## config.mk

```make
export PLATFORM = ihp-sg13g2
export DESIGN_NAME = bitstream_tx_scheduler
export DESIGN_NICKNAME = d
export VERILOG_FILES = /design/src/rtl/bitstream_tx_scheduler_pkg.sv /design/src/rtl/bitstream_tx_scheduler_rr_arbiter.sv /design/src/rtl/bitstream_tx_scheduler.sv
export SDC_FILE = /design/constraint.sdc
export NUM_CORES = 1
export LEC_CHECK = 0
export BUFFER_PORTS_ARGS = -buffer_cell sg13g2_buf_2
export CORE_MARGIN = 35
export CORE_UTILIZATION = 45
export CTS_CLUSTER_DIAMETER = 150
export DETAILED_ROUTE_END_ITERATION = 6
export HOLD_SLACK_MARGIN = 0.05
export PLACE_DENSITY = 0.81
export SKIP_CTS_REPAIR_TIMING = 1
export SLEW_MARGIN = 30
export SYNTH_ARGS = -nofsm -noshare
export SYNTH_HDL_FRONTEND = slang
export SYNTH_HIERARCHICAL = 1
export SYNTH_SLANG_ARGS = --single-unit
```

## constraint.sdc

```tcl
create_clock -name clk -period 1.5 [get_ports clk]
set_clock_uncertainty 0.1 [all_clocks]
set_input_delay 0 -clock clk [delete_from_list [all_inputs] [get_ports clk]]
set_output_delay 0 -clock clk [all_outputs]
set_load 0.05 [all_outputs]
```

## src/rtl/bitstream_tx_scheduler_pkg.sv

```systemverilog
// ============================================================================
// Module : bitstream_tx_scheduler_pkg
// Brief  : Shared types and round-robin pick helper for the bitstream TX scheduler
// Rev    : 1.0  initial release
// ============================================================================
`default_nettype none

package bitstream_tx_scheduler_pkg;

    localparam int BYTE_W_DEF  = 8;
    localparam int RR_MAX_REQ  = 8;
    localparam int RR_IDX_W    = 3;

    typedef enum logic [0:0] {
        IDLE  = 1'b0,
        SHIFT = 1'b1
    } state_e;

    typedef struct packed {
        logic                found;
        logic [RR_IDX_W-1:0] idx;
    } rr_pick_t;

    // Scans ptr, ptr+1, ... mod num_req; walking backwards lets the nearest hit win.
    function automatic rr_pick_t rr_pick(input logic [RR_MAX_REQ-1:0] valid,
                                         input logic [RR_IDX_W-1:0]   ptr,
                                         input int                    num_req);
        rr_pick_t r;
        int       idx;
        r = '0;
        for (int k = num_req - 1; k >= 0; k--) begin
            idx = (int'(ptr) + k) % num_req;
            if (valid[idx]) begin
                r.found = 1'b1;
                r.idx   = RR_IDX_W'(idx);
            end
        end
        return r;
    endfunction

endpackage

`default_nettype wire

```

## src/rtl/bitstream_tx_scheduler_rr_arbiter.sv

```systemverilog
// ============================================================================
// Module : bitstream_tx_scheduler_rr_arbiter
// Brief  : Combinational round-robin pick of one requester starting at ptr
// Rev    : 1.0  initial release
// ============================================================================
`default_nettype none

module bitstream_tx_scheduler_rr_arbiter
    import bitstream_tx_scheduler_pkg::*;
#(
    parameter  int NUM_REQ = 4,
    localparam int ID_W    = $clog2(NUM_REQ)
) (
    input  logic [NUM_REQ-1:0] valid_i,
    input  logic [ID_W-1:0]    ptr_i,
    output logic [ID_W-1:0]    grant_o,
    output logic               found_o
);

    logic [RR_MAX_REQ-1:0] w_valid;
    rr_pick_t              w_pick;

    always_comb begin
        w_valid                = '0;
        w_valid[NUM_REQ-1:0]   = valid_i;
        w_pick                 = rr_pick(w_valid, RR_IDX_W'(ptr_i), NUM_REQ);
        grant_o                = ID_W'(w_pick.idx);
        found_o                = w_pick.found;
    end

endmodule

`default_nettype wire

```

## src/rtl/bitstream_tx_scheduler.sv

```systemverilog
// ============================================================================
// Module : bitstream_tx_scheduler
// Brief  : Round-robin sharing of one LSB-first byte serializer among NUM_REQ sources
// Rev    : 1.0  initial release
// ============================================================================
`default_nettype none

module bitstream_tx_scheduler
    import bitstream_tx_scheduler_pkg::*;
#(
    parameter  int NUM_REQ   = 4,
    parameter  int BYTE_W    = BYTE_W_DEF,
    parameter  int MAX_BURST = 4,
    localparam int ID_W      = $clog2(NUM_REQ)
) (
    input  logic                        clk,
    input  logic                        rst,
    input  logic [NUM_REQ-1:0]          req_valid_i,
    input  logic [NUM_REQ*BYTE_W-1:0]   req_data_i,
    input  logic [NUM_REQ-1:0]          req_last_i,
    output logic [NUM_REQ-1:0]          req_ready_o,
    output logic                        data_out_o,
    output logic                        data_out_valid_o,
    output logic [ID_W-1:0]             src_id_o,
    output logic                        busy_o
);

    localparam int CNT_W   = $clog2(BYTE_W);
    localparam int BURST_W = 4;

    state_e             state_q,   state_d;
    logic [BYTE_W-1:0]  sreg_q,    sreg_d;
    logic [ID_W-1:0]    owner_q,   owner_d;
    logic [CNT_W-1:0]   bit_cnt_q, bit_cnt_d;
    logic [BURST_W-1:0] burst_q,   burst_d;
    logic               last_q,    last_d;
    logic [ID_W-1:0]    ptr_q,     ptr_d;

    logic [ID_W-1:0]    w_grant;
    logic               w_found;
    logic               w_at_last;
    logic               w_cont;
    logic [ID_W-1:0]    w_owner_inc;

    bitstream_tx_scheduler_rr_arbiter #(
        .NUM_REQ (NUM_REQ)
    ) u_arb (
        .valid_i (req_valid_i),
        .ptr_i   (ptr_q),
        .grant_o (w_grant),
        .found_o (w_found)
    );

    assign w_at_last   = (state_q == SHIFT) && (bit_cnt_q == CNT_W'(BYTE_W - 1));
    // Continuation keeps the owner without a gap bit when its frame is still going.
    assign w_cont      = w_at_last && req_valid_i[owner_q] && !last_q
                         && (burst_q < BURST_W'(MAX_BURST));
    assign w_owner_inc = (owner_q == ID_W'(NUM_REQ - 1)) ? '0 : owner_q + ID_W'(1);

    always_ff @(posedge clk or posedge rst) begin
        if (rst) begin
            state_q   <= IDLE;
            sreg_q    <= '0;
            owner_q   <= '0;
            bit_cnt_q <= '0;
            burst_q   <= '0;
            last_q    <= 1'b0;
            ptr_q     <= '0;
        end else begin
            state_q   <= state_d;
            sreg_q    <= sreg_d;
            owner_q   <= owner_d;
            bit_cnt_q <= bit_cnt_d;
            burst_q   <= burst_d;
            last_q    <= last_d;
            ptr_q     <= ptr_d;
        end
    end

    always_comb begin
        state_d   = state_q;
        sreg_d    = sreg_q;
        owner_d   = owner_q;
        bit_cnt_d = bit_cnt_q;
        burst_d   = burst_q;
        last_d    = last_q;
        ptr_d     = ptr_q;
        case (state_q)
            IDLE: begin
                if (w_found) begin
                    state_d   = SHIFT;
                    sreg_d    = req_data_i[w_grant*BYTE_W +: BYTE_W];
                    owner_d   = w_grant;
                    bit_cnt_d = '0;
                    burst_d   = BURST_W'(1);
                    last_d    = req_last_i[w_grant];
                end
            end
            SHIFT: begin
                if (!w_at_last) begin
                    sreg_d    = sreg_q >> 1;
                    bit_cnt_d = bit_cnt_q + CNT_W'(1);
                end else if (w_cont) begin
                    sreg_d    = req_data_i[owner_q*BYTE_W +: BYTE_W];
                    bit_cnt_d = '0;
                    burst_d   = burst_q + BURST_W'(1);
                    last_d    = req_last_i[owner_q];
                end else begin
                    state_d   = IDLE;
                    ptr_d     = w_owner_inc;
                    burst_d   = '0;
                end
            end
            default: state_d = IDLE;
        endcase
    end

    always_comb begin
        data_out_o       = (state_q == SHIFT) & sreg_q[0];
        data_out_valid_o = (state_q == SHIFT);
        busy_o           = (state_q == SHIFT);
        src_id_o         = (state_q == SHIFT) ? owner_q : '0;
        req_ready_o      = '0;
        if (!rst) begin
            if ((state_q == IDLE) && w_found) begin
                req_ready_o[w_grant] = 1'b1;
            end else if (w_cont) begin
                req_ready_o[owner_q] = 1'b1;
            end
        end
    end

endmodule

`default_nettype wire
```

==> metrics list, run 1 <==
* Hold Violations, Final: 0
- dfrbpq_1 takes more of the synthesized area than any other cell.
- After synthesis, the mean cell area works out to ~18 sq um.
- Num Clock Sinks: 20
* Highest fanout seen on the critical path: 6
- At the later pin of the worst-skew pair, clock insertion delay measures 190 ps.
- LEAKAGE: about 180 nW
* Count of distinct cell types in the synthesized netlist: 27
- Length of routed Metal3 wiring: between 2 and 3 mm
- Setup TNS: 0 ps
- The signal on the critical path passes through mux2_1 > a221oi_1 > buf_4 > buf_8 > buf_2 > mux4_1 > inv_1 > o21ai_1 > mux2_1.
- The number of nets in the synthesized netlist is 200.
* Post-route setup slack: roughly 53 ps
- After clock tree synthesis, the clock-pin slew on the worst setup and hold paths is about 50 ps.
- For this run, the number of Yosys warnings is 4.
- Final estimated routing congestion in global placement: 0.506
- OpenSTA, run right after detailed placement, puts the worst setup slack at between 70 and 80 ps.
- Max Cap Viol: 0
- Most numerous cell on the critical path: mux2_1
- Based on the critical path, the design can be clocked at up to ~0.7 GHz.
* Critical Path Slowest Stage Cell: dfrbpq_2
- Synthesis produced a netlist whose cell count is between 150 and 200.
- The initial antenna violation count came to 0.
- The max-fanout violation count came to 0.
- Across all layers, the routed design uses between 1k and 1.5k vias.
- Post-Place Cells: ~210
* Post-route ant nets: 0
- Number of slew-limit violations in the final report: 0
- Setup violations, final: 0
* Ratio of final minimum period to clock period: 0.965
- Final HPWL DP: between 5 and 6 mm
* CP Data Required Time: around 1500 ps
- After detailed routing, the number of vias per cell comes to between 6 and 7.
- Starting density of the core: 0.480
- Root buffer cell: buf_4
- Category of the critical setup timing path: flop to flop
- Clock tree from TritonCTS: built
* Slew of the pin with the lowest slew margin: around 240 ps
- The core region is between 6000 and 7000 sq um.
- The H-tree was split into 2 levels.
- The first global-routing pass estimated between 10 and 15 mm of wire.
- The flow ran to the end, and the final reports show no timing, DRC or antenna violations.
- Number of clock buffers inserted by TritonCTS: 5
* Critical Path Max Stage Delay: between 200 and 250 ps
* Worst hold slack across all endpoints: approximately 74 ps
* Total GRT Usage: 0.0421
- Yosys attributes the largest share of cell area to dfrbpq_1 34%, mux4_1 24%, mux2_1 7.5%.
* Pin count of the biggest net entering global routing: 9
- Final nets: about 270
* Total length of routed wires: 7.15 mm
- Top-Level Pins: between 50 and 60
* First-pass iteration count of the detailed router: 4
* Metal4 routed wirelength: ~240 microns
- The synthesized design contains 20 register bits.
* Detail-routed net length per standard cell: 31.9 microns
* Row Count: 20
* Die width: roughly 150 microns
- In this run the tool buffered the top-level ports with 50 buffer cells.
* Power per cell area: a little under 900 nW/um^2
* Fin util: 0.583
- # diodes: 0
- The total overflow left after global routing is 0.
- DIE AREA: between 20,000 and 25,000 sq um
- Rel. slew slack: 0.905
- Ratio of cells with drive above 1 in the final layout: 0.304
- Area fraction of the dominant cell type after synthesis: 0.339
- Number of global-route vias before repair: approximately 1.4k
* Vertical die dimension: ~150 microns
* Type of the most critical hold path: input pin to flop
* Critical path arrival: 1420 ps
- The worst path in the final design needs a cycle of 1450 ps, including I/O delays and setup.
* Post-route non-filler standard cell count: approximately 220
* Endpoint type of the worst setup path: flop
- Synthesized cell area: a little under 3000 sq um
* Filler cell count in the final layout: around 330
- Counting along the longest clock path gives a buffer depth of 2.
- Area Overhead vs Synth: 21.3%
- Across the VDD grid, the largest voltage drop is about 6.5 mV.
- For this block, wires on Metal2 add up to 4.27 mm.
- The first routing iteration left 150 violations.
- STA classifies the critical path startpoint as a flop.
- In the routed design, unresolved DRC markers number 0.
* Sequential element share of the synthesized area: 0.339
- Tap Cells: 0
-- power breakdown --
part           switching [mW]  internal [mW]  total [mW]
registers               0.126           1.07        1.20
logic                   0.746          0.924        1.67
clock network           0.120          0.123       0.243
total                   0.993           2.12        3.11
-- cell usage in the layout (no fill, tap or decap), types with 2 or more instances in the layout --
master / instances
xnor2_1: 2
nand2_1: 5
nor2b_1: 4
a21oi_1: 9
a221oi_1: 3
nand3_1: 9
mux4_1: 18
nor3_1: 4
and2_1: 5
buf_4: 9
nand3b_1: 3
o21ai_1: 10
buf_2: 54
buf_8: 2
a22oi_1: 8
dfrbpq_1: 19
inv_1: 15
nor2_1: 10
mux2_1: 12
buf_1: 15
-- registers in the layout, indices dropped and copies added (netlist names) --
signal	count
last_q	1
bit_cnt_q	3
sreg_q	8
burst_q	3
owner_q	2
ptr_q	2
busy_o	1
-- final timing paths --
kind / startpoint / end / slack, ps / cells after the start
min: req_last_i[2] / last_q$_DFFE_PP0P_ / 70 / 4
min in group asynchronous: rst / ptr_q[0]$_DFFE_PP0P_ / 110 / 2
max reg2reg: ptr_q[1]$_DFFE_PP0P_ / sreg_q[3]$_DFFE_PP0P_ / 50 / 9
max: ptr_q[1]$_DFFE_PP0P_ / sreg_q[3]$_DFFE_PP0P_ / 50 / 9
max in group asynchronous: rst / sreg_q[4]$_DFFE_PP0P_ / 910 / 3
min reg2reg: burst_q[2]$_DFFE_PP0P_ / burst_q[2]$_DFFE_PP0P_ / 200 / 2
-- layer usage --
| metal | vias up | GRT usage | share of wire |
|---|---|---|---|
| Metal1 | 754 | - | - |
| Metal2 | 645 | 0.118 | 0.60 |
| Metal3 | 49 | 0.0573 | 0.37 |
| Metal4 | 0 | 0 | 0.034 |
| Metal5 | - | 0 | 0 |
-- per-stage QoR --
stage                     power, mW  cell area (sq um)
after floorplan                2.52               2890
after global placement         2.78               3370
after detailed placement       2.81               3370
after CTS                      3.06               3440
after global routing           3.26               3510
final                          3.11               3510
-- cells in the mapped netlist, drive strengths merged --
library cell   n
a21o           1
a21oi         10
a221oi         3
a22oi          8
and2           5
and3           1
buf           14
dfrbpq        20
inv           15
mux2          12
mux4          18
nand2          5
nand3          9
nand3b         3
nor2          10
nor2b          4
nor3           4
nor4           1
o21ai         10
or2            1
or3            1
or4            1
xnor2          2
-- logic make-up after synthesis --
family / after synthesis / synth area share
multiplexers: 30 / 0.312
flip-flops: 20 / 0.339
AND/OR/NAND/NOR: 45 / 0.141
AO/OA/AOI/OAI: 32 / 0.114
XOR/XNOR: 2 / 0.0100
buffers and inverters: 29 / 0.0840
-- cell type report --
type / instances / area (sq um) / share of cell area
multi-input combinational: 109 / 1670 / 0.476
sequential: 20 / 982 / 0.280
timing repair buffer: 75 / 704 / 0.201
inverter: 15 / 81.6 / 0.0233
clock buffer: 5 / 72.6 / 0.0207
-- critical path: cells and delay by family, from the launching register on --
| family | cells | cell delay [ps] |
|---|---|---|
| muxes | 3 | 430 |
| AOI/OAI and AO/OA | 2 | 220 |
| buffers and inverters | 4 | 370 |
| DFF | 1 | 210 |
Power figures use the tool's default switching activity.
==> inputs of run 2 (changes only) <==
- CORE_MARGIN: 35 -> 24
==> run 2 against run 1 <==
Effect of this change:
- sequential power about the same
- sequential cell count unchanged
- final cell count decreased by 3.1%
- clock power decreased by 4%
==> metrics list, run 2 (synthesis gave the netlist of run 1 again) <==
- The per-cell via count in the routed design is 6.38 (-1.3%).
* Critical Path Max Stage Delay: 210 ps (about the same)
- The routed wirelength normalized by instance count was 28.9 microns (-9.3%).
* Filler cell count in the final layout: 332 (+0.91%)
* Slew of the pin with the lowest slew margin: 260 ps (+22.8 ps)
* Final nets: 261 (-2.6%)
- The global-route wire length before repair was 9.60 mm (-6.3%).
- Overflow after GRT: 0 (unchanged)
- The setup path with the least slack is of type flop to output pin.
- Antenna violations before repair: 0 (unchanged)
- Ratio of cells with drive above 1 in the final layout: 0.313 (+0.00979)
- The largest individual stage delay along the critical path comes from the cell dfrbpq_1.
- Type of the most critical hold path: input pin to asynchronous set/reset pin
- The number of buffers on the longest clock path came to 2 (unchanged).
- The pre-CTS setup slack is 114 ps (+37.0 ps).
* Cell class contributing the biggest share of worst-path delay: buffers and inverters
- The number of I/O port buffers was 50 (unchanged).
* Highest fanout seen on the critical path: 8 (+2)
* Largest reg by FF count: sreg_q
- Starting density of the core: 0.478 (-0.00288)
* Footprint of the multi-input gates: 1670 sq um (+0.22%)
- The standard cell core area is 6060 sq um (+0.60%).
- The minimum clock period after layout is 1400 ps (-43.5 ps).
- Leaving out fill and tap cells, the most frequent cell in the layout is buf_2.
* Row Count: 20 (unchanged)
* Max Cap Viol: 0 (unchanged)
- Drt first-iter violations: 81 (-46%)
- The number of setup violations in the final report was 0 (unchanged).
- The post-placement cell count is 212 (-0.93%).
* Number of cells on the critical path: 9 (unchanged)
- Area taken by flip-flops and latches: 982 sq um (unchanged)
- The post-detailed-route DRC marker count is 0 (unchanged).
* Number of clock buffers inserted by TritonCTS: 5 (unchanged)
* Overall power of the completed layout: 3.05 mW (-2.1%)
- The max-fanout violation count is 0 (unchanged).
- Top-Level Pins: 51 (unchanged)
* Critical path arrival: 1300 ps (-120 ps)
- The root buffer cell chosen for the clock tree is buf_4.
* Num Clock Sinks: 20 (unchanged)
- The tap cell count was 0 (unchanged).
* Post-route non-filler standard cell count: 217 (-3.1%)
- The clock latency on the worst-skew pair is 190 ps (about the same).
- The largest registers in the layout are sreg_q (8), bit_cnt_q (3), burst_q (3).
* Die width: 128 microns (-15%)
* Number of cells traversed by the worst register-to-register path: 8 (-1)
- Number of global-route vias before repair: 1,466 (+2.6%)
- Clock tree from TritonCTS: built
* Top library cells by usage in the layout, fill and taps aside: 54 x buf_2, 19 x dfrbpq_1, 18 x mux4_1, 14 x inv_1, 12 x mux2_1
- Total length of routed wires: 6.28 mm (-12%)
* Routed via count: 1,385 (-4.4%)
* First-pass iteration count of the detailed router: 4 (unchanged)
* Setup TNS: 0 ps (unchanged)
- Pin count of the biggest net entering global routing: 9 (unchanged)
- Number of levels in the clock H-tree: 2 (unchanged)
- STA classifies the critical path startpoint as a flop.
* Ratio of final minimum period to clock period: 0.936 (-0.0290)
- Result of the run: completed
* CP Data Required Time: 1400 ps (-70 ps)
- Max FFs per register: 8 (unchanged)
* Number of slew-limit violations in the final report: 0 (unchanged)
- The half-perimeter wire length after placement is 5.29 mm (-10%).
* Worst vdd ir: 12.5 mV (+94%)
* LEAKAGE: 184 nW (+2.7%)
- Power per cell area: 882 nW/um^2 (-0.45%)
- The worst-case headroom to the max-slew limit was 0.896 (-0.00907).
* Register clock-pin slew on the reported worst setup and hold paths: 40 ps (about the same)
* Achievable Freq: 0.712 GHz (+3.1%)
- The die height is 128 microns (-15%).
- The global routing usage summed across all routing layers came to 0.0540 (+0.0118).
- Sum of buffers and inverters on the critical path: 3 (-1)
- Setup repair after global routing left no endpoint under its margin.
- The worst hold margin came to 74.2 ps (-0.241 ps).
- The critical path goes through nand2_1 > a221oi_1 > nor2b_2 > buf_8 > buf_2 > nor3_1 > a21oi_1 > nor2_1 > buf_4.
- Hold Violations, Final: 0 (unchanged)
- Endpoint type of the worst setup path: output pin
* # diodes: 0 (unchanged)
- Post-route ant nets: 0 (unchanged)
- The final estimated routing congestion in global placement is 0.550 (+8.6%).
- Area Overhead vs Synth: 19.2%
* Post-route setup slack: 96.2 ps (+43.5 ps)
* DIE AREA: 16,400 sq um (-27%)
-- run 2: metrics by stage --
stage,utilization,instance area [sq um]
4_1_cts,0.566,3430
3_5_place_dp,0.554,3360
5_1_grt,0.569,3450
2_1_floorplan,-,2890
3_3_place_gp,0.554,3360
6_report,0.569,3450
-- run 2: routing by layer --
metal	vias to the layer above	wire length, microns	share of wire	GRT usage
Metal1	742	-	-	-
Metal2	605	3280	0.52	0.135
Metal3	38	2750	0.44	0.0867
Metal4	0	249	0.040	0
Metal5	-	0	0	0
-- run 2: path summary, 6_finish.rpt --
path	from	to	slack (ps)
max in group asynchronous	rst	sreg_q[1]$_DFFE_PP0P_	910
worst max-delay path	ptr_q[1]$_DFFE_PP0P_	req_ready_o[0]	100
worst max register to register	ptr_q[1]$_DFFE_PP0P_	sreg_q[1]$_DFFE_PP0P_	100
worst min-delay path	rst	burst_q[2]$_DFFE_PP0P_	70
min in group clk	req_last_i[2]	last_q$_DFFE_PP0P_	80
worst min register to register	burst_q[2]$_DFFE_PP0P_	burst_q[2]$_DFFE_PP0P_	200
-- run 2: power by group --
part           internal [mW]  total (mW)  switching (mW)
clock                  0.122       0.233           0.111
combinational          0.897        1.62           0.719
sequential              1.07        1.20           0.123
-- run 2: final cells by class --
class	count	area share
inverter	15	0.0242
timing repair buffer	68	0.185
clock buffer	5	0.0210
multi-input combinational	109	0.485
sequential	20	0.284
==> inputs of run 3 (changes only) <==
- CORE_UTILIZATION: 45 -> 48
- PLACE_DENSITY: 0.81 -> not set
- PLACE_DENSITY_LB_ADDON: not set -> 0.05
==> run 3 against run 2 <==
Effect of this change:
- final cell count up 2.8%
- total power up 0.85%
- sequential power about the same
- highest routed layer unchanged
==> metrics list, run 3 (synthesis gave the netlist of run 1 again) <==
* Max FFs per register: 8 (unchanged)
* Area Overhead vs Synth: 21.3%
* Leading cell type in the layout, fill and taps excluded: buf_2
* Placement Setup Slack: 34.5 ps (-80.0 ps)
- The routed wirelength normalized by instance count was 28.9 microns (-0.12%).
- The most numerous cell type found on the critical path is buf_2.
- The largest registers in the layout are sreg_q (8), bit_cnt_q (3), burst_q (3).
- Number of clock buffers inserted by TritonCTS: 5 (unchanged)
- The clock network fraction of design power is 0.078 (about the same).
- Post-route setup slack: 44.0 ps (-52.2 ps)
- Setup violations, final: 0 (unchanged)
- Critical Path Slowest Stage Cell: a221oi_1
- The standard cell core area is 5550 sq um (-8.4%).
- Pin count of the biggest net entering global routing: 9 (unchanged)
- Final nets: 267 (+2.3%)
- Worst vdd ir: 5.81 mV (-54%)
- The number of global-route vias before repair was 1,498 (+2.2%).
* Global-route wire length before repair: 9.80 mm (+2.1%)
- Hold Path Cell Cnt: 4
* Length of routed Metal3 wiring: 2.94 mm (+7.1%)
- The final estimated routing congestion in global placement is 0.529 (-3.8%).
* DIE AREA: 15,800 sq um (-3.9%)
* Number of cells traversed by the worst register-to-register path: 8 (unchanged)
- The half-perimeter wire length after placement came to 5.29 mm (about the same).
- Number of cells on the critical path: 7 (-2)
- The placed standard-cell area is 3370 sq um (+0.22%).
- Cell chain of the critical path: mux2_1 > a221oi_1 > buf_2 > buf_2 > nand3b_1 > a21oi_2 > buf_8
- The effective utilization at floorplan is 0.521 (+0.0439).
* Post-route ant nets: 0 (unchanged)
- The Metal2 layer wirelength in the final routing is 3.34 mm (+1.7%).
- Top library cells by usage in the layout, fill and taps aside: 52 x buf_2, 19 x dfrbpq_1, 18 x mux4_1, 16 x buf_1, 15 x inv_1
- The per-cell via count in the routed design came to 6.40 (+0.26%).
* Ratio of cells with drive above 1 in the final layout: 0.305 (-0.00843)
- Worst hold slack across all endpoints: 76.5 ps (+2.33 ps)
- Overflow after GRT: 0 (unchanged)
- RSZ-0062 raised after global routing: true
- The number of I/O port buffers is 50 (unchanged).
- Grouping stages by cell kind, the critical path spends the most delay in buffers and inverters.
- The final number of max-transition violations was 0 (unchanged).
* Num Clock Sinks: 20 (unchanged)
* Register clock-pin slew on the reported worst setup and hold paths: 40 ps (about the same)
- The buffer and inverter count on the worst path was 3 (unchanged).
* Number of max-fanout violations in the final report: 0 (unchanged)
- Die width: 126 microns (-2.0%)
- Crit path time final: 1460 ps (+52.2 ps)
- Highest fanout seen on the critical path: 6 (-2)
* Type of element launching the critical path: flop
- Tap Cells: 0 (unchanged)
- Result of the run: completed
- The critical path is of the flop to output pin type.
- Total GRT Usage: 0.0559 (+0.00191)
- The total number of placement rows was 19 (-5.0%).
- The share of power burned in registers came to 0.388 (-0.005).
- Largest reg by FF count: sreg_q
- Top-Level Pins: 51 (unchanged)
* First-pass iteration count of the detailed router: 4 (unchanged)
- Max Cap Viol: 0 (unchanged)
* Antenna violations before repair: 0 (unchanged)
- The worst-case headroom to the max-slew limit was 0.903 (+0.00685).
- Post-detailed-route DRC marker count: 0 (unchanged)
- Clock insertion delay at the later pin of the skew report: 190 ps (about the same)
- The total internal power came to 2.10 mW (+0.15%).
- Routed via count: 1,427 (+3.0%)
- Total length of routed wires: 6.45 mm (+2.6%)
- Critical path arrival: 1360 ps (+60 ps)
- Slew of the pin with the lowest slew margin: 243 ps (-17.2 ps)
- Endpoint type of the worst setup path: output pin
- The net switching component of the power is 975 uW (+2.4%).
- The number of hold-slack violations in the final timing report came to 0 (unchanged).
- Critical Path Max Stage Delay: 220 ps (about the same)
- # diodes: 0 (unchanged)
- The switching part of the total was 0.318 (+0.00476).
- The static leakage was 150 nW (-18%).
- Ratio of final minimum period to clock period: 0.971 (+0.0348)
- Clock tree from TritonCTS: built
- Clock tree synthesis selected as its root buffer the cell buf_4.
- The share of the core filled with cells in the final layout is 0.632 (+0.0628).
- Portion of total power attributed to combinational logic: 0.534 (+0.003)
- Vertical die dimension: 126 microns (-2.0%)
- Drt first-iter violations: 79 (-2.5%)
- The required time of the worst setup path came to 1400 ps (about the same).
- Cell area after layout: 3510 sq um (+1.7%)
- Type of the most critical hold path: input pin to flop
* Number of levels in the clock H-tree: 2 (unchanged)
* Power per cell area: 875 nW/um^2 (-0.82%)
- Metal4 routed wirelength: 165 microns (-34%)
- Number of buffers on the longest clock path: 2 (unchanged)
* Achievable Freq: 0.687 GHz (-3.6%)
## run 3: cell count changes in the layout (fill, tap and decap cells not counted), sizes merged
| cell | before | now |
|---|---|---|
| buf | 73 | 79 |
## run 3: path summary, 6_finish.rpt
| kind | from | to | slack, ps |
|---|---|---|---|
| worst min register to register | burst_q[2]$_DFFE_PP0P_ | burst_q[2]$_DFFE_PP0P_ | 200 |
| worst min-delay path | req_last_i[2] | last_q$_DFFE_PP0P_ | 80 |
| worst max-delay path | ptr_q[1]$_DFFE_PP0P_ | req_ready_o[1] | 40 |
| worst max register to register | ptr_q[1]$_DFFE_PP0P_ | sreg_q[1]$_DFFE_PP0P_ | 50 |
| min in group asynchronous | rst | sreg_q[4]$_DFFE_PP0P_ | 150 |
| max in group asynchronous | rst | ptr_q[0]$_DFFE_PP0P_ | 910 |
## run 3: worst register-to-register path, delay by kind of cell (launching register included)
| kind | cells | stage delay [ps] |
|---|---|---|
| AO/OA/AOI/OAI | 2 | 280 |
| flip-flops | 1 | 200 |
| buffers and inverters | 3 | 310 |
| multiplexers | 3 | 450 |
## run 3: metrics by stage
stage / TNS [ps] / power (mW) / instances
4_1_cts: -502 / 3.05 / 221
3_5_place_dp: 0 / 2.80 / 216
5_1_grt: -45.0 / 3.25 / 223
2_1_floorplan: 0 / 2.52 / 158
6_report: 0 / 3.07 / 223
3_3_place_gp: 0 / 2.77 / 216
## run 3: per-layer routing
| layer | up-vias | track usage | share of wire |
|---|---|---|---|
| Metal4 | 0 | 0 | 0.026 |
| Metal5 | - | 0 | 0 |
| Metal2 | 636 | 0.138 | 0.52 |
| Metal3 | 43 | 0.0905 | 0.46 |
| Metal1 | 748 | - | - |
## run 3: area by class of cell
| type | count | area [sq um] |
|---|---|---|
| flip-flops and latches | 20 | 982 |
| inverters | 15 | 81.6 |
| fillers | 278 | 2040 |
| repair buffers | 74 | 693 |
| clock buffers | 5 | 72.6 |
| multi-input cells | 109 | 1680 |
## run 3: power groups by stage
stage	Sequential [mW]	Clock, mW	Combinational (mW)
after floorplan	1.17	0	1.35
after global placement	1.19	0	1.58
after detailed placement	1.20	0	1.61
after CTS	1.19	0.245	1.61
after global routing	1.21	0.268	1.77
final	1.19	0.240	1.64
